<file path="src/rtl/sprite_pkg.sv">
// rtl/sprite_pkg.sv - shared constants, FSM state type and shift-add multiply helper
package sprite_pkg;

    localparam int          SPRITE_W_DEF    = 21;
    localparam int          SPRITE_H_DEF    = 41;
    localparam logic [23:0] TRANSPARENT_DEF = 24'h800080;
    localparam int          ROM_AW          = 10;

    typedef enum logic {
        LATCH_IDLE    = 1'b0,
        LATCH_PENDING = 1'b1
    } latch_state_t;

    // Constant multiply as a shift-add chain; k is elaborated, so only the set bits cost adders
    function automatic logic [ROM_AW-1:0] mul_const(input logic [ROM_AW-1:0] a, input int unsigned k);
        logic [ROM_AW-1:0] acc;
        acc = '0;
        for (int i = 0; i < ROM_AW; i++) begin
            if (k[i]) begin
                acc = acc + (a << i);
            end
        end
        return acc;
    endfunction

endpackage

</file>
<file path="src/rtl/sprite_pos_latch.sv">
// rtl/sprite_pos_latch.sv - frame-synchronous shadow registers for sprite position and facing
module sprite_pos_latch
    import sprite_pkg::*;
(
    input  logic       Clk,
    input  logic       Reset,
    input  logic       frame_start,
    input  logic [9:0] sprite_x,
    input  logic [9:0] sprite_y,
    input  logic       facing_left,
    output logic [9:0] sx,
    output logic [9:0] sy,
    output logic       facing
);

    latch_state_t state;
    latch_state_t state_next;
    logic         changed;

    assign changed = (sprite_x != sx) || (sprite_y != sy) || (facing_left != facing);

    always_ff @(posedge Clk or posedge Reset) begin
        if (Reset) begin
            state  <= LATCH_IDLE;
            sx     <= '0;
            sy     <= '0;
            facing <= 1'b0;
        end else begin
            state <= state_next;
            if (frame_start) begin
                sx     <= sprite_x;
                sy     <= sprite_y;
                facing <= facing_left;
            end
        end
    end

    // PENDING marks the single cycle after a frame_start that actually moved the sprite
    always_comb begin
        state_next = LATCH_IDLE;
        case (state)
            LATCH_IDLE:    state_next = (frame_start && changed) ? LATCH_PENDING : LATCH_IDLE;
            LATCH_PENDING: state_next = (frame_start && changed) ? LATCH_PENDING : LATCH_IDLE;
            default:       state_next = LATCH_IDLE;
        endcase
    end

endmodule

</file>
<file path="src/rtl/mario_sprite_fetch.sv">
// rtl/mario_sprite_fetch.sv - two-stage sprite hit test and ROM fetch; SPRITE_MIRROR_EN enables horizontal mirroring
module mario_sprite_fetch
    import sprite_pkg::*;
#(
    parameter int          SPRITE_W    = SPRITE_W_DEF,
    parameter int          SPRITE_H    = SPRITE_H_DEF,
    parameter logic [23:0] TRANSPARENT = TRANSPARENT_DEF
) (
    input  logic              Clk,
    input  logic              Reset,
    input  logic              frame_start,
    input  logic              pixel_valid,
    input  logic [9:0]        DrawX,
    input  logic [9:0]        DrawY,
    input  logic [9:0]        sprite_x,
    input  logic [9:0]        sprite_y,
    input  logic              facing_left,
    output logic [ROM_AW-1:0] rom_addr,
    input  logic [23:0]       rom_color,
    output logic              out_valid,
    output logic              sprite_hit,
    output logic [23:0]       sprite_color
);

    logic [9:0]        sx;
    logic [9:0]        sy;
    logic              facing;
    logic [10:0]       dx;
    logic [10:0]       dy;
    logic              in_box;
    logic [9:0]        col;
    logic [ROM_AW-1:0] addr_next;
    logic              v1;
    logic              in1;
    logic              hit_next;

    sprite_pos_latch u_latch (
        .Clk         (Clk),
        .Reset       (Reset),
        .frame_start (frame_start),
        .sprite_x    (sprite_x),
        .sprite_y    (sprite_y),
        .facing_left (facing_left),
        .sx          (sx),
        .sy          (sy),
        .facing      (facing)
    );

    // 11-bit differences so a sprite hanging past column 1023 goes negative instead of wrapping
    assign dx = {1'b0, DrawX} - {1'b0, sx};
    assign dy = {1'b0, DrawY} - {1'b0, sy};

    assign in_box = !dx[10] && (dx < 11'(SPRITE_W)) &&
                    !dy[10] && (dy < 11'(SPRITE_H));

`ifdef SPRITE_MIRROR_EN
    assign col = facing ? (10'(SPRITE_W - 1) - dx[9:0]) : dx[9:0];
`else
    logic unused_facing;
    assign unused_facing = facing;
    assign col = dx[9:0];
`endif

    assign addr_next = mul_const(dy[9:0], SPRITE_W) + col;

    always_ff @(posedge Clk or posedge Reset) begin
        if (Reset) begin
            v1       <= 1'b0;
            in1      <= 1'b0;
            rom_addr <= '0;
        end else begin
            v1       <= pixel_valid;
            in1      <= pixel_valid && in_box;
            rom_addr <= (pixel_valid && in_box) ? addr_next : '0;
        end
    end

    assign hit_next = in1 && (rom_color != TRANSPARENT);

    always_ff @(posedge Clk or posedge Reset) begin
        if (Reset) begin
            out_valid    <= 1'b0;
            sprite_hit   <= 1'b0;
            sprite_color <= '0;
        end else begin
            out_valid    <= v1;
            sprite_hit   <= hit_next;
            sprite_color <= hit_next ? rom_color : 24'h0;
        end
    end

endmodule
</file>
<file path="config.mk">
export PLATFORM = ihp-sg13g2
export DESIGN_NAME = mario_sprite_fetch
export DESIGN_NICKNAME = d
export VERILOG_FILES = /design/src/rtl/sprite_pkg.sv /design/src/rtl/sprite_pos_latch.sv /design/src/rtl/mario_sprite_fetch.sv
export SDC_FILE = /design/constraint.sdc
export NUM_CORES = 1
export LEC_CHECK = 0
export ABC_AREA = 0
export BUFFER_PORTS_ARGS = -buffer_cell sg13g2_buf_2
export CAP_MARGIN = 20
export CORE_MARGIN = 24
export CORE_UTILIZATION = 50
export DETAILED_ROUTE_END_ITERATION = 6
export PLACE_DENSITY = 0.84
export SYNTH_ARGS = -nofsm -noshare
export SYNTH_HDL_FRONTEND = slang
export SYNTH_SLANG_ARGS = --single-unit
</file>
<file path="constraint.sdc">
create_clock -name Clk -period 2.1 [get_ports Clk]
set_input_delay 0.315 -clock Clk [delete_from_list [all_inputs] [get_ports Clk]]
set_output_delay 0.315 -clock Clk [all_outputs]
set_load 0.02 [all_outputs]
</file>
==> impl_results.html, run 1 <==
<table>
<tr><th>Metric</th><th>Value</th></tr>
<tr><th colspan="2">Worst setup path</th></tr>
<tr><td>Cell-by-cell listing of the critical path</td><td>nand2b_1 &gt; a221oi_1 &gt; buf_2 &gt; nor2_2 &gt; xnor2_1 &gt; buf_4 &gt; nor3_1 &gt; o21ai_1 &gt; and4_1 &gt; nor3_2 &gt; a221oi_1 &gt; nor4_2 &gt; a221oi_1 &gt; a21oi_1 &gt; a21oi_1</td></tr>
<tr><td>R2R depth</td><td>15</td></tr>
<tr><td>Data required time at the worst endpoint</td><td>about 2.3 ns</td></tr>
<tr><td>Kind of critical path</td><td>reg2reg</td></tr>
<tr><td>Startpoint of the lowest-slack register-to-register path</td><td>u_latch.sy[1]</td></tr>
<tr><td>Crit path max-delay cell type</td><td>sg13g2_nor4_2</td></tr>
<tr><td>Critical register-to-register path endpoint</td><td>rom_addr[9]</td></tr>
<tr><td>Total buffers and inverters traversed by the critical path</td><td>2</td></tr>
<tr><td>Critical Path Max Stage Delay</td><td>~0.22 ns</td></tr>
<tr><td>Critical Path AT</td><td>about 2.4 ns</td></tr>
<tr><td>Most used cell along the critical path</td><td>sg13g2_a221oi_1</td></tr>
<tr><td>Setup slack of the most critical reg-to-reg path</td><td>-0.08 ns</td></tr>
<tr><td>Top delay family on crit path</td><td>simple AND/OR/NAND/NOR gates</td></tr>
<tr><td>Maximum fanout along the worst path</td><td>6</td></tr>
<tr><td>Number of cells on the critical path</td><td>15</td></tr>
<tr><td>Kind of capture point of the worst setup path</td><td>flop</td></tr>
<tr><td>Critical path launch point type</td><td>flop</td></tr>
<tr><th colspan="2">Floorplanning</th></tr>
<tr><td>Die Y-Extent</td><td>approximately 170 µm</td></tr>
<tr><td>Die Width</td><td>between 150 and 200 µm</td></tr>
<tr><td>Total number of placement rows</td><td>31</td></tr>
<tr><td>Tapcell Cnt</td><td>0</td></tr>
<tr><td>Die area</td><td>between 20000 and 30000 µm²</td></tr>
<tr><td>Initial Util</td><td>between 50% and 60%</td></tr>
<tr><td>Num ports</td><td>about 110</td></tr>
<tr><td>Core ar.</td><td>between 10000 and 15000 µm²</td></tr>
<tr><th colspan="2">Outcome</th></tr>
<tr><td>Status</td><td>finished, violations left</td></tr>
<tr><td>Failing checks</td><td>max-fanout violations, negative setup slack</td></tr>
<tr><th colspan="2">Logic synthesis</th></tr>
<tr><td>Count of unique library cells instantiated by Yosys</td><td>34</td></tr>
<tr><td>Synthesized area per cell</td><td>15.4 µm²</td></tr>
<tr><td>Mapped cell area</td><td>around 7200 µm²</td></tr>
<tr><td>Post-Synthesis Net Count</td><td>roughly 540</td></tr>
<tr><td>Share of synthesized cell area in and, or, nand and nor gates</td><td>between 20 and 30%</td></tr>
<tr><td>Area contributors post-synth</td><td>sg13g2_dfrbpq_1 (39%), sg13g2_xnor2_1 (11%), sg13g2_mux2_1 (4.5%), sg13g2_o21ai_1 (4.5%), sg13g2_and2_1 (4.3%)</td></tr>
<tr><td>Multiplexer fraction of the synthesized cell area</td><td>roughly 4.5%</td></tr>
<tr><td>Fraction of the mapped netlist area in compound gates</td><td>12.0%</td></tr>
<tr><td>Share of synthesized area occupied by flip-flops and latches</td><td>approximately two fifths</td></tr>
<tr><td>Cell type with the largest total area after synthesis</td><td>sg13g2_dfrbpq_1</td></tr>
<tr><td>Area share of the leading cell type in the synthesized netlist</td><td>between 30% and 40%</td></tr>
<tr><td>Post-Syn Instances</td><td>469</td></tr>
<tr><td>Most instantiated flip-flop cell in the synthesis netlist</td><td>sg13g2_dfrbpq_1</td></tr>
<tr><td>Fraction of synthesized cell area in xor and xnor cells</td><td>14.5%</td></tr>
<tr><td>Synthesis Warnings</td><td>1</td></tr>
<tr><td>Combinational family with the most area after synthesis</td><td>simple AND/OR/NAND/NOR gates</td></tr>
<tr><td>Flops &amp; latches, synth</td><td>58</td></tr>
<tr><th colspan="2">CTS</th></tr>
<tr><td>Latest clock arrival within the worst-skew pair</td><td>between 0.3 and 0.4 ns</td></tr>
<tr><td>Library cell used as clock root buffer</td><td>sg13g2_buf_4</td></tr>
<tr><td>CTS tree</td><td>done</td></tr>
<tr><td>Htree depth</td><td>4</td></tr>
<tr><td>Hold buffers post-CTS</td><td>0</td></tr>
<tr><td>Clock-pin slew reported for the worst setup and hold paths after clock tree synthesis</td><td>about 0.030 ns</td></tr>
<tr><td>Number of clock buffers inserted by TritonCTS</td><td>17</td></tr>
<tr><td>Buffer levels on the longest clock path</td><td>2</td></tr>
<tr><td>Clock sinks</td><td>58</td></tr>
<tr><th colspan="2">Timing</th></tr>
<tr><td>Min Tclk post-route</td><td>between 2 and 2.5 ns</td></tr>
<tr><td>Pin slew with the least headroom to its limit</td><td>roughly 0.26 ns</td></tr>
<tr><td>Number of pins with negative max-slew slack in the final report</td><td>0</td></tr>
<tr><td>Max-fanout violation count</td><td>1</td></tr>
<tr><td>Number of endpoints failing setup at the final stage</td><td>11</td></tr>
<tr><td>RSZ-0062 raised after global routing</td><td>true</td></tr>
<tr><td>Worst relative slew slack</td><td>roughly nine tenths</td></tr>
<tr><td>Post-Route Hold Slack</td><td>roughly 0.08 ns</td></tr>
<tr><td>Final number of hold-violating endpoints</td><td>0</td></tr>
<tr><td>Max Fclk</td><td>roughly 460 MHz</td></tr>
<tr><td>Worst setup skew after layout</td><td>0.0113 ns</td></tr>
<tr><td>Final period utilization</td><td>104%</td></tr>
<tr><td>Setup slack of the critical path after layout</td><td>-0.0838 ns</td></tr>
<tr><td>Setup TNS after final layout</td><td>-0.433 ns</td></tr>
<tr><th colspan="2">Place</th></tr>
<tr><td>Setup Slack @ Placement</td><td>-0.254 ns</td></tr>
<tr><td>Weighted congestion at the end of routability-driven global placement</td><td>between 0.5 and 0.6</td></tr>
<tr><td>Port bufs</td><td>around 100</td></tr>
<tr><td>Detailed placement HPWL</td><td>about 13 mm</td></tr>
<tr><th colspan="2">Detailed routing</th></tr>
<tr><td>DR DRC count</td><td>0</td></tr>
<tr><td>DR pass1 iterations</td><td>4</td></tr>
<tr><td>Violation count after the first detailed-route iteration</td><td>approximately 270</td></tr>
<tr><td>Vias per std cell</td><td>roughly 5.7</td></tr>
<tr><td>Remaining antenna violation count</td><td>0</td></tr>
<tr><td>Drt total wl</td><td>17.0 mm</td></tr>
<tr><td>Total number of vias</td><td>~4200</td></tr>
<tr><td>Detailed-route wire length per cell</td><td>around 23 µm</td></tr>
<tr><th colspan="2">Power</th></tr>
<tr><td>Leak Pwr</td><td>339 nW</td></tr>
<tr><td>Post-layout total power</td><td>about 4.4 mW</td></tr>
<tr><td>Proportion of power drawn by flip-flops and latches</td><td>a little over a third</td></tr>
<tr><td>Power per Cell Area</td><td>454 nW/µm²</td></tr>
<tr><td>Internal Dissipation</td><td>3.05 mW</td></tr>
<tr><td>IR Drop Worst-Case VDD</td><td>~14000 µV</td></tr>
<tr><td>Fraction of power consumed by combinational cells</td><td>between 40% and 50%</td></tr>
<tr><td>Net switching power figure</td><td>~1.3 mW</td></tr>
<tr><td>Switching share of power</td><td>between 30% and 40%</td></tr>
<tr><td>Proportion of power drawn by the clock network</td><td>a little over a fifth</td></tr>
<tr><th colspan="2">GRT</th></tr>
<tr><td>Initial antenna violation count</td><td>0</td></tr>
<tr><td>Combined global-route utilization of all metal layers</td><td>8.01%</td></tr>
<tr><td>Largest net degree at the start of global routing</td><td>17</td></tr>
<tr><td>Wire length of the first global-routing pass</td><td>about 26 mm</td></tr>
<tr><td>GRT overflow</td><td>0</td></tr>
<tr><td>Number of global-route vias before repair</td><td>~4100</td></tr>
<tr><th colspan="2">Min path</th></tr>
<tr><td>Worst Hold Path EP</td><td>v1</td></tr>
<tr><td>Worst min-delay path startpoint</td><td>pixel_valid</td></tr>
<tr><td>Path category of the worst min-delay check</td><td>in2reg</td></tr>
<tr><td>Number of instances on the worst hold path</td><td>1</td></tr>
<tr><th colspan="2">Layout</th></tr>
<tr><td>Layout Area Growth over Synthesis</td><td>34.1%</td></tr>
<tr><td>Share of the core filled with cells in the final layout</td><td>68.8%</td></tr>
<tr><td>Leading cell types in the layout, fill and taps excluded</td><td>sg13g2_buf_1 (146), sg13g2_buf_2 (115), sg13g2_dfrbpq_1 (56), sg13g2_xnor2_1 (53), sg13g2_o21ai_1 (36)</td></tr>
<tr><td>Ratio of cells with drive above 1 in the final layout</td><td>22.7%</td></tr>
<tr><td>Net total in the final layout</td><td>between 800 and 900</td></tr>
<tr><td>Ant. Diodes</td><td>0</td></tr>
<tr><td>Most common cell after layout, fill and taps aside</td><td>sg13g2_buf_1</td></tr>
<tr><td>Number of filler instances in the final layout</td><td>around 690</td></tr>
<tr><th colspan="2">Run</th></tr>
<tr><td>Maxcap violations</td><td>0</td></tr>
</table>
[cell families after synthesis]
| family | count (synthesis) |
|---|---|
| muxes | 18 |
| AOI/OAI and AO/OA | 83 |
| buffers and inverters | 32 |
| xor gates and xnor gates | 72 |
| and+or+nand+nor | 206 |
| DFF | 58 |
[cells in the mapped netlist, types with 9 or more instances]
library cell     number
sg13g2_dfrbpq_1      58
sg13g2_xnor2_1       53
sg13g2_nor2_1        37
sg13g2_o21ai_1       36
sg13g2_and2_1        34
sg13g2_nand2_1       30
sg13g2_nand2b_1      23
sg13g2_nor2b_1       21
sg13g2_a21oi_1       20
sg13g2_xor2_1        19
sg13g2_mux2_1        18
sg13g2_nand3_1       15
sg13g2_inv_1         13
sg13g2_buf_1         10
sg13g2_a21o_1         9
sg13g2_nor4_1         9
[power groups by stage]
| stage | combinational [mW] | clock, mW | sequential (mW) |
|---|---|---|---|
| finish | 1.91 | 0.925 | 1.56 |
| global route | 2.11 | 0.999 | 1.56 |
| CTS | 1.80 | 0.943 | 1.55 |
| detailed placement | 1.77 | 0 | 1.57 |
| global placement | 1.69 | 0 | 1.56 |
| floorplan | 1.25 | 0 | 1.56 |
[metrics by stage]
stage | cell area [µm²] | instances
floorplan | 7230 | 469
global placement | 9010 | 693
detailed placement | 9010 | 693
CTS | 9510 | 721
global route | 9680 | 736
finish | 9680 | 736
[how the worst max path moves through the flow]
stage                       start          end  slack, ns
global route        u_latch.sy[0]  rom_addr[9]      -0.23
detailed placement       DrawY[1]  rom_addr[9]      -0.25
CTS                 u_latch.sy[1]  rom_addr[9]      -0.06
floorplan                DrawY[0]  rom_addr[9]      -0.10
finish              u_latch.sy[1]  rom_addr[9]      -0.08
global placement         DrawY[1]  rom_addr[9]      -0.16
[what timing repair did]
item | in CTS | in global routing
gates resized for setup | 9 | 14
pin swaps | 20 | 24
setup endpoints to repair | 11 | 11
setup buffers | 5 | 15
cloned | 0 | 0
[routing by layer]
metal	routed length (µm)	vias to the layer above	share of wire (%)	GRT usage, %
Metal1	-	2177	-	-
Metal2	8790	1831	52	20.1
Metal3	7380	158	43	12.6
Metal4	808	3	4.8	0.190
Metal5	15	-	0.088	0
[registers in the layout (all words and copies together) (netlist names)]
register      cells
u_latch.sy       10
in1               1
out_valid         1
rom_addr         10
sprite_color     24
sprite_hit        1
u_latch.sx       10
v1                1
[area by class of cell]
cell class              instances  area [µm²]  area share (%)
clock inverters                 6        32.7           0.337
repair buffers                263        2130            22.0
flip-flops and latches         58        2840            29.4
clock buffers                  17         392            4.05
inverters                      13        70.8           0.731
multi-input cells             379        4210            43.5
Note: power is estimated with default switching activity, not from simulation.
==> inputs of run 2 (changes only) <==
--- a/config.mk
+++ b/config.mk
@@ -6,9 +6,11 @@
 export NUM_CORES = 1
 export LEC_CHECK = 0
 export ABC_AREA = 0
+export ABC_CLOCK_PERIOD_IN_PS = 2100
 export BUFFER_PORTS_ARGS = -buffer_cell sg13g2_buf_2
 export CAP_MARGIN = 20
-export CORE_MARGIN = 24
+export CORE_ASPECT_RATIO = 0.5
+export CORE_MARGIN = 22
 export CORE_UTILIZATION = 50
 export DETAILED_ROUTE_END_ITERATION = 6
 export PLACE_DENSITY = 0.84
==> run 2 against run 1 <==
The run still ends with max-fanout violations, negative setup slack unresolved. Die area fell by 2.4%. Sequential share of layout area decreased by 0.85 points. Worst setup slack gained 0.017 ns. Critical path type unchanged. Critical endpoint unchanged.
==> impl_results.html, run 2 (same netlist as run 1, synthesis figures left out) <==
<table>
<tr><th>Metric</th><th>Value</th></tr>
<tr><th colspan="2">GRT</th></tr>
<tr><td>Initial antenna violation count</td><td>0</td></tr>
<tr><td>Wire length of the first global-routing pass</td><td>approximately 25 mm</td></tr>
<tr><td>GRT overflow</td><td>0</td></tr>
<tr><td>Number of global-route vias before repair</td><td>4018</td></tr>
<tr><td>Combined global-route utilization of all metal layers</td><td>7.93%</td></tr>
<tr><td>Largest net degree at the start of global routing</td><td>17</td></tr>
<tr><th colspan="2">Layout</th></tr>
<tr><td>Top register by number of flip-flops</td><td>sprite_color</td></tr>
<tr><td>Net total in the final layout</td><td>around 790</td></tr>
<tr><td>Ratio of cells with drive above 1 in the final layout</td><td>between 20% and 30%</td></tr>
<tr><td>Most common cell after layout, fill and taps aside</td><td>sg13g2_buf_1</td></tr>
<tr><td>Ant. Diodes</td><td>0</td></tr>
<tr><td>Area taken by multi-input logic gates</td><td>4210 µm²</td></tr>
<tr><td>Max FFs per register</td><td>24</td></tr>
<tr><td>Number of filler instances in the final layout</td><td>approximately 600</td></tr>
<tr><td>Layout Area Growth over Synthesis</td><td>38.1%</td></tr>
<tr><td>Sequential standard cell area</td><td>approximately 2800 µm²</td></tr>
<tr><td>Non-filler instance count after layout</td><td>slightly above 700</td></tr>
<tr><td>Leading cell types in the layout, fill and taps excluded</td><td>sg13g2_buf_1 (134), sg13g2_buf_2 (117), sg13g2_dfrbpq_1 (56), sg13g2_xnor2_1 (53), sg13g2_o21ai_1 (36)</td></tr>
<tr><th colspan="2">Power</th></tr>
<tr><td>IR Drop Worst-Case VDD</td><td>7470 µV</td></tr>
<tr><td>Power per Cell Area</td><td>roughly 500 nW/µm²</td></tr>
<tr><td>Leak Pwr</td><td>346 nW</td></tr>
<tr><td>Post-layout total power</td><td>5.00 mW</td></tr>
<tr><th colspan="2">Timing</th></tr>
<tr><td>Number of endpoints failing setup at the final stage</td><td>4</td></tr>
<tr><td>Final number of hold-violating endpoints</td><td>0</td></tr>
<tr><td>RSZ-0062 raised after global routing</td><td>true</td></tr>
<tr><td>Post-Route Hold Slack</td><td>0.127 ns</td></tr>
<tr><td>Pin slew with the least headroom to its limit</td><td>approximately 0.25 ns</td></tr>
<tr><td>Max-fanout violation count</td><td>1</td></tr>
<tr><td>Worst relative slew slack</td><td>90.2%</td></tr>
<tr><td>Max Fclk</td><td>462 MHz</td></tr>
<tr><td>Setup slack of the critical path after layout</td><td>-0.0667 ns</td></tr>
<tr><td>Min Tclk post-route</td><td>2.17 ns</td></tr>
<tr><td>Worst setup skew after layout</td><td>0.00441 ns</td></tr>
<tr><td>Final period utilization</td><td>103%</td></tr>
<tr><td>Number of pins with negative max-slew slack in the final report</td><td>0</td></tr>
<tr><th colspan="2">Floorplanning</th></tr>
<tr><td>Die Y-Extent</td><td>129 µm</td></tr>
<tr><td>Tapcell Cnt</td><td>0</td></tr>
<tr><td>Total number of placement rows</td><td>22</td></tr>
<tr><td>Initial Util</td><td>between 50 and 60%</td></tr>
<tr><td>Die Width</td><td>214 µm</td></tr>
<tr><td>Num ports</td><td>approximately 110</td></tr>
<tr><td>Core ar.</td><td>between 10000 and 15000 µm²</td></tr>
<tr><td>Die area</td><td>between 20000 and 30000 µm²</td></tr>
<tr><th colspan="2">Worst setup path</th></tr>
<tr><td>Startpoint of the lowest-slack register-to-register path</td><td>u_latch.sy[0]</td></tr>
<tr><td>CP startpoint</td><td>u_latch.sy[0]</td></tr>
<tr><td>Kind of capture point of the worst setup path</td><td>flop</td></tr>
<tr><td>Kind of critical path</td><td>reg2reg</td></tr>
<tr><td>Critical Path AT</td><td>2.34 ns</td></tr>
<tr><td>Maximum fanout along the worst path</td><td>5</td></tr>
<tr><td>Critical path launch point type</td><td>flop</td></tr>
<tr><td>Data required time at the worst endpoint</td><td>around 2.3 ns</td></tr>
<tr><th colspan="2">Min path</th></tr>
<tr><td>Path category of the worst min-delay check</td><td>in2reg</td></tr>
<tr><td>Worst min-delay path startpoint</td><td>pixel_valid</td></tr>
<tr><th colspan="2">Place</th></tr>
<tr><td>Detailed placement HPWL</td><td>~13 mm</td></tr>
<tr><td>Weighted congestion at the end of routability-driven global placement</td><td>roughly 0.55</td></tr>
<tr><td>Port bufs</td><td>103</td></tr>
<tr><td>Number of cells in the design after placement</td><td>687</td></tr>
<tr><th colspan="2">Detailed routing</th></tr>
<tr><td>Detailed-route wire length per cell</td><td>22.7 µm</td></tr>
<tr><td>Remaining antenna violation count</td><td>0</td></tr>
<tr><td>Total number of vias</td><td>4091</td></tr>
<tr><td>Drt total wl</td><td>between 15 and 20 mm</td></tr>
<tr><td>DR DRC count</td><td>0</td></tr>
<tr><td>Violation count after the first detailed-route iteration</td><td>around 190</td></tr>
<tr><td>DR pass1 iterations</td><td>4</td></tr>
<tr><td>Vias per std cell</td><td>about 5.6</td></tr>
<tr><th colspan="2">CTS</th></tr>
<tr><td>Clock-pin slew reported for the worst setup and hold paths after clock tree synthesis</td><td>around 0.030 ns</td></tr>
<tr><td>Htree depth</td><td>4</td></tr>
<tr><td>Number of clock buffers inserted by TritonCTS</td><td>17</td></tr>
<tr><td>Clock sinks</td><td>58</td></tr>
<tr><td>Hold buffers post-CTS</td><td>0</td></tr>
<tr><td>Buffer levels on the longest clock path</td><td>2</td></tr>
<tr><td>Library cell used as clock root buffer</td><td>sg13g2_buf_8</td></tr>
<tr><td>CTS tree</td><td>done</td></tr>
<tr><td>Latest clock arrival within the worst-skew pair</td><td>0.29 ns</td></tr>
<tr><th colspan="2">Outcome</th></tr>
<tr><td>Failing checks</td><td>max-fanout violations, negative setup slack</td></tr>
<tr><td>Status</td><td>finished, violations left</td></tr>
<tr><th colspan="2">Run</th></tr>
<tr><td>Maxcap violations</td><td>0</td></tr>
</table>
==> run 2: cell type report <==
type,count,area share [%]
repair buffers,253,20.7
multi-input cells,379,42.2
inverters,13,0.728
clock inverters,6,0.328
clock buffers,17,7.52
flip-flops and latches,58,28.5
==> run 2: per-layer routing <==
layer | routed length, µm | vias to the layer above | GRT usage [%]
Metal2 | 8900 | 1804 | 20.7
Metal1 | - | 2159 | -
Metal3 | 6950 | 125 | 12.2
Metal4 | 595 | 3 | 0.0677
Metal5 | 28 | - | 0
==> run 2: through the flow <==
step                      cell area, µm²  setup WS [ns]  setup TNS, ns  utilization [%]
after detailed placement            8970         -0.256          -2.01             63.6
final                               9970        -0.0667         -0.136             70.7
after floorplan                     7230         -0.104         -0.212                -
after CTS                           9820       -0.00807       -0.00807             69.7
after global routing                9970         -0.214          -1.64             70.7
after global placement              8970         -0.159          -1.43             63.6
==> run 2: where the power goes <==
| group | switching, mW | internal (mW) | total, mW |
|---|---|---|---|
| sequential | 0.0259 | 1.53 | 1.56 |
| clock | 0.428 | 1.15 | 1.57 |
| combinational | 0.956 | 0.911 | 1.87 |
==> run 2: repair_timing <==
item	in CTS	in global routing
hold endpoints to repair	0	0
pin swaps	21	23
setup buffers	5	11
setup endpoints to repair	8	11
gates resized for setup	5	19
==> run 2: worst paths after layout <==
kind | endpoint | slack, ns | cells past startpoint
max in group asynchronous | u_latch.sy[8] | 1.21 | 4
max reg2reg | rom_addr[9] | -0.07 | 16
min reg2reg | out_valid | 0.19 | 0
min in group asynchronous | rom_addr[4] | 0.36 | 2
max | rom_addr[9] | -0.07 | 16
min | v1 | 0.13 | 1
==> run 2: worst max-delay path, stage by stage, from the launching register on <==
cell and delay, ns:
sg13g2_dfrbpq_1 0.18, sg13g2_nor2b_2 0.17, sg13g2_a221oi_1 0.10, sg13g2_buf_2 0.13, sg13g2_o21ai_1 0.10, sg13g2_o21ai_1 0.13, sg13g2_a221oi_1 0.21, sg13g2_nand2b_2 0.15
sg13g2_a21o_1 0.15, sg13g2_buf_1 0.10, sg13g2_buf_1 0.10, sg13g2_nor2_1 0.06, sg13g2_o21ai_1 0.05, sg13g2_nand4_1 0.16, sg13g2_a21oi_2 0.09, sg13g2_xnor2_1 0.10
sg13g2_a21oi_1 0.07
==> inputs of run 3 (changes only) <==
--- a/config.mk
+++ b/config.mk
@@ -9,11 +9,14 @@
 export ABC_CLOCK_PERIOD_IN_PS = 2100
 export BUFFER_PORTS_ARGS = -buffer_cell sg13g2_buf_2
 export CAP_MARGIN = 20
+export CELL_PAD_IN_SITES_DETAIL_PLACEMENT = 0
+export CELL_PAD_IN_SITES_GLOBAL_PLACEMENT = 1
 export CORE_ASPECT_RATIO = 0.5
 export CORE_MARGIN = 22
-export CORE_UTILIZATION = 50
+export CORE_UTILIZATION = 39
 export DETAILED_ROUTE_END_ITERATION = 6
 export PLACE_DENSITY = 0.84
 export SYNTH_ARGS = -nofsm -noshare
 export SYNTH_HDL_FRONTEND = slang
+export SYNTH_HIERARCHICAL = 1
 export SYNTH_SLANG_ARGS = --single-unit
==> run 3 against run 2 <==
The flow still finishes with violations (max-fanout violations, negative setup slack). Synthesized cell count shrank 12%. Largest power group unchanged. Critical path depth shrank 1. Combinational power shrank 5%. Final area shrank 6.2%. Worst hold slack lost 0.0061 ns. Via count shrank 17%. Worst setup slack gained 0.018 ns. Global-route usage shrank 1.9 points. Die area grew 15%. Highest routed layer is now Metal4. First-iteration DRC count shrank 21%. Count of clock-buffer cells in the layout is the same. Wire length shrank 12%.
==> impl_results.html, run 3 <==
<table>
<tr><th>Metric</th><th>Value</th></tr>
<tr><th colspan="2">Min path</th></tr>
<tr><td>Worst min-delay path startpoint</td><td>pixel_valid</td></tr>
<tr><td>Path category of the worst min-delay check</td><td>in2reg</td></tr>
<tr><td>Number of instances on the worst hold path</td><td>1</td></tr>
<tr><td>Worst Hold Path EP</td><td>v1</td></tr>
<tr><th colspan="2">Layout</th></tr>
<tr><td>Ant. Diodes</td><td>0</td></tr>
<tr><td>Leading cell types in the layout, fill and taps excluded</td><td>sg13g2_buf_1 (125), sg13g2_buf_2 (112), sg13g2_xnor2_1 (56), sg13g2_dfrbpq_1 (55), sg13g2_inv_1 (31)</td></tr>
<tr><td>Net total in the final layout</td><td>around 730</td></tr>
<tr><td>Top register by number of flip-flops</td><td>sprite_color</td></tr>
<tr><td>Sequential standard cell area</td><td>~2800 µm²</td></tr>
<tr><td>Number of filler instances in the final layout</td><td>946</td></tr>
<tr><td>Most common cell after layout, fill and taps aside</td><td>sg13g2_buf_1</td></tr>
<tr><td>Max FFs per register</td><td>24</td></tr>
<tr><td>Share of the core filled with cells in the final layout</td><td>between 50% and 60%</td></tr>
<tr><td>Post-route cell area</td><td>9360 µm²</td></tr>
<tr><td>Ratio of cells with drive above 1 in the final layout</td><td>a little under a quarter</td></tr>
<tr><td>Layout Area Growth over Synthesis</td><td>37.8%</td></tr>
<tr><td>Area taken by multi-input logic gates</td><td>approximately 3600 µm²</td></tr>
<tr><td>Non-filler instance count after layout</td><td>approximately 660</td></tr>
<tr><th colspan="2">Run</th></tr>
<tr><td>Maxcap violations</td><td>0</td></tr>
<tr><th colspan="2">Detailed routing</th></tr>
<tr><td>Remaining antenna violation count</td><td>0</td></tr>
<tr><td>Violation count after the first detailed-route iteration</td><td>approximately 150</td></tr>
<tr><td>DR pass1 iterations</td><td>4</td></tr>
<tr><td>Total number of vias</td><td>3414</td></tr>
<tr><td>Metal4 Routed Length</td><td>between 200 and 250 µm</td></tr>
<tr><td>Drt total wl</td><td>about 14 mm</td></tr>
<tr><td>DR DRC count</td><td>0</td></tr>
<tr><td>Vias per std cell</td><td>between 5 and 6</td></tr>
<tr><td>Wire length on Metal3</td><td>about 6.2 mm</td></tr>
<tr><td>Metal2 wire length</td><td>7.96 mm</td></tr>
<tr><td>Detailed-route wire length per cell</td><td>~22 µm</td></tr>
<tr><th colspan="2">Floorplanning</th></tr>
<tr><td>Total number of placement rows</td><td>24</td></tr>
<tr><td>Die Y-Extent</td><td>approximately 140 µm</td></tr>
<tr><td>Num ports</td><td>105</td></tr>
<tr><td>Die Width</td><td>231 µm</td></tr>
<tr><td>Core ar.</td><td>~17000 µm²</td></tr>
<tr><td>Initial Util</td><td>approximately 40%</td></tr>
<tr><td>Die area</td><td>31700 µm²</td></tr>
<tr><td>Tapcell Cnt</td><td>0</td></tr>
<tr><th colspan="2">Timing</th></tr>
<tr><td>Max-fanout violation count</td><td>1</td></tr>
<tr><td>Worst setup skew after layout</td><td>just under 0.007 ns</td></tr>
<tr><td>RSZ-0062 raised after global routing</td><td>true</td></tr>
<tr><td>Number of pins with negative max-slew slack in the final report</td><td>0</td></tr>
<tr><td>Post-Route Hold Slack</td><td>~0.12 ns</td></tr>
<tr><td>Number of endpoints failing setup at the final stage</td><td>10</td></tr>
<tr><td>Setup slack of the critical path after layout</td><td>-0.0488 ns</td></tr>
<tr><td>Pin slew with the least headroom to its limit</td><td>around 0.24 ns</td></tr>
<tr><td>Min Tclk post-route</td><td>between 2 and 2.5 ns</td></tr>
<tr><td>Final period utilization</td><td>102%</td></tr>
<tr><td>Worst relative slew slack</td><td>90.4%</td></tr>
<tr><td>Max Fclk</td><td>~470 MHz</td></tr>
<tr><td>Final number of hold-violating endpoints</td><td>0</td></tr>
<tr><td>Setup TNS after final layout</td><td>-0.156 ns</td></tr>
<tr><th colspan="2">Worst setup path</th></tr>
<tr><td>Maximum fanout along the worst path</td><td>6</td></tr>
<tr><td>Critical path launch point type</td><td>flop</td></tr>
<tr><td>Kind of capture point of the worst setup path</td><td>flop</td></tr>
<tr><td>Critical Path AT</td><td>~2.3 ns</td></tr>
<tr><td>Critical register-to-register path endpoint</td><td>rom_addr[9]</td></tr>
<tr><td>Setup slack of the most critical reg-to-reg path</td><td>-0.05 ns</td></tr>
<tr><td>Kind of critical path</td><td>reg2reg</td></tr>
<tr><td>Data required time at the worst endpoint</td><td>about 2.3 ns</td></tr>
<tr><td>R2R depth</td><td>15</td></tr>
<tr><td>Startpoint of the lowest-slack register-to-register path</td><td>u_latch/sx[0]</td></tr>
<tr><th colspan="2">GRT</th></tr>
<tr><td>Largest net degree at the start of global routing</td><td>17</td></tr>
<tr><td>GRT overflow</td><td>0</td></tr>
<tr><td>Wire length of the first global-routing pass</td><td>between 20 and 25 mm</td></tr>
<tr><td>Number of global-route vias before repair</td><td>3445</td></tr>
<tr><td>Initial antenna violation count</td><td>0</td></tr>
<tr><td>Combined global-route utilization of all metal layers</td><td>a little over 6%</td></tr>
<tr><th colspan="2">Logic synthesis</th></tr>
<tr><td>Post-Syn Instances</td><td>415</td></tr>
<tr><td>Synthesized area per cell</td><td>about 16 µm²</td></tr>
<tr><td>Post-Synthesis Net Count</td><td>just under 500</td></tr>
<tr><td>Synthesis Warnings</td><td>4</td></tr>
<tr><td>Mapped cell area</td><td>6790 µm²</td></tr>
<tr><th colspan="2">CTS</th></tr>
<tr><td>Latest clock arrival within the worst-skew pair</td><td>approximately 0.29 ns</td></tr>
<tr><td>Hold buffers post-CTS</td><td>0</td></tr>
<tr><td>Clock-pin slew reported for the worst setup and hold paths after clock tree synthesis</td><td>0.03 ns</td></tr>
<tr><td>Htree depth</td><td>4</td></tr>
<tr><td>CTS tree</td><td>done</td></tr>
<tr><td>Clock sinks</td><td>58</td></tr>
<tr><td>Library cell used as clock root buffer</td><td>sg13g2_buf_8</td></tr>
<tr><td>Number of clock buffers inserted by TritonCTS</td><td>17</td></tr>
<tr><td>Buffer levels on the longest clock path</td><td>2</td></tr>
<tr><th colspan="2">Place</th></tr>
<tr><td>Port bufs</td><td>103</td></tr>
<tr><td>Number of cells in the design after placement</td><td>623</td></tr>
<tr><td>Weighted congestion at the end of routability-driven global placement</td><td>about 0.55</td></tr>
<tr><td>Area after detailed placement</td><td>8390 µm²</td></tr>
<tr><td>Detailed placement HPWL</td><td>11.7 mm</td></tr>
<tr><td>Setup Slack @ Placement</td><td>-0.295 ns</td></tr>
<tr><th colspan="2">Outcome</th></tr>
<tr><td>Status</td><td>finished, violations left</td></tr>
<tr><td>Failing checks</td><td>max-fanout violations, negative setup slack</td></tr>
<tr><th colspan="2">Power</th></tr>
<tr><td>IR Drop Worst-Case VDD</td><td>around 21000 µV</td></tr>
<tr><td>Leak Pwr</td><td>about 530 nW</td></tr>
<tr><td>Post-layout total power</td><td>4.92 mW</td></tr>
<tr><td>Power per Cell Area</td><td>between 500 and 600 nW/µm²</td></tr>
</table>
[run 3: layout make-up]
| type | instances | share of cell area, % |
|---|---|---|
| multi-input combinational | 316 | 38.5 |
| sequential | 58 | 30.4 |
| timing repair buffer | 240 | 21.2 |
| clock buffer | 17 | 8.01 |
| inverter | 26 | 1.53 |
| clock inverter | 6 | 0.349 |
[run 3: how the worst max path moves through the flow]
stage                        from          end  slack, ns  cells past startpoint
global route        u_latch/sx[0]  rom_addr[8]      -0.26                     16
CTS                 u_latch/sy[0]  rom_addr[7]      -0.01                     18
global placement         DrawY[0]  rom_addr[9]      -0.22                     15
floorplan                DrawY[0]  rom_addr[7]      -0.23                     15
finish              u_latch/sx[0]  rom_addr[9]      -0.05                     15
detailed placement       DrawY[0]  rom_addr[9]      -0.30                     15
[run 3: metal layers]
metal / global-route usage [%] / share of wire [%]
Metal3: 9.93 / 43
Metal2: 14.8 / 55
Metal4: 0.111 / 1.7
Metal5: 0 / 0
[run 3: critical path, cell delays in order, from the launching register on]
cell	delay, ns
sg13g2_dfrbpq_1	0.18
sg13g2_nand2b_1	0.10
sg13g2_a221oi_1	0.23
sg13g2_buf_1	0.13
sg13g2_nor2b_1	0.05
sg13g2_xnor2_1	0.14
sg13g2_buf_1	0.10
sg13g2_o21ai_1	0.14
sg13g2_nand4_1	0.18
sg13g2_a21oi_1	0.10
sg13g2_nand3_1	0.12
sg13g2_nor4_2	0.15
sg13g2_nand3_1	0.11
sg13g2_buf_4	0.12
sg13g2_nor3_2	0.10
sg13g2_or3_1	0.09
[run 3: timing repair]
item	4_1_cts	5_1_grt
setup buffers	10	8
pin swaps	20	15
endpoints found under the setup margin	11	11
resized for setup	4	9
[run 3: power breakdown]
part	switching (mW)	internal, mW	total (mW)
combinational	0.871	0.910	1.78
clock	0.437	1.15	1.58
sequential	0.0242	1.53	1.56
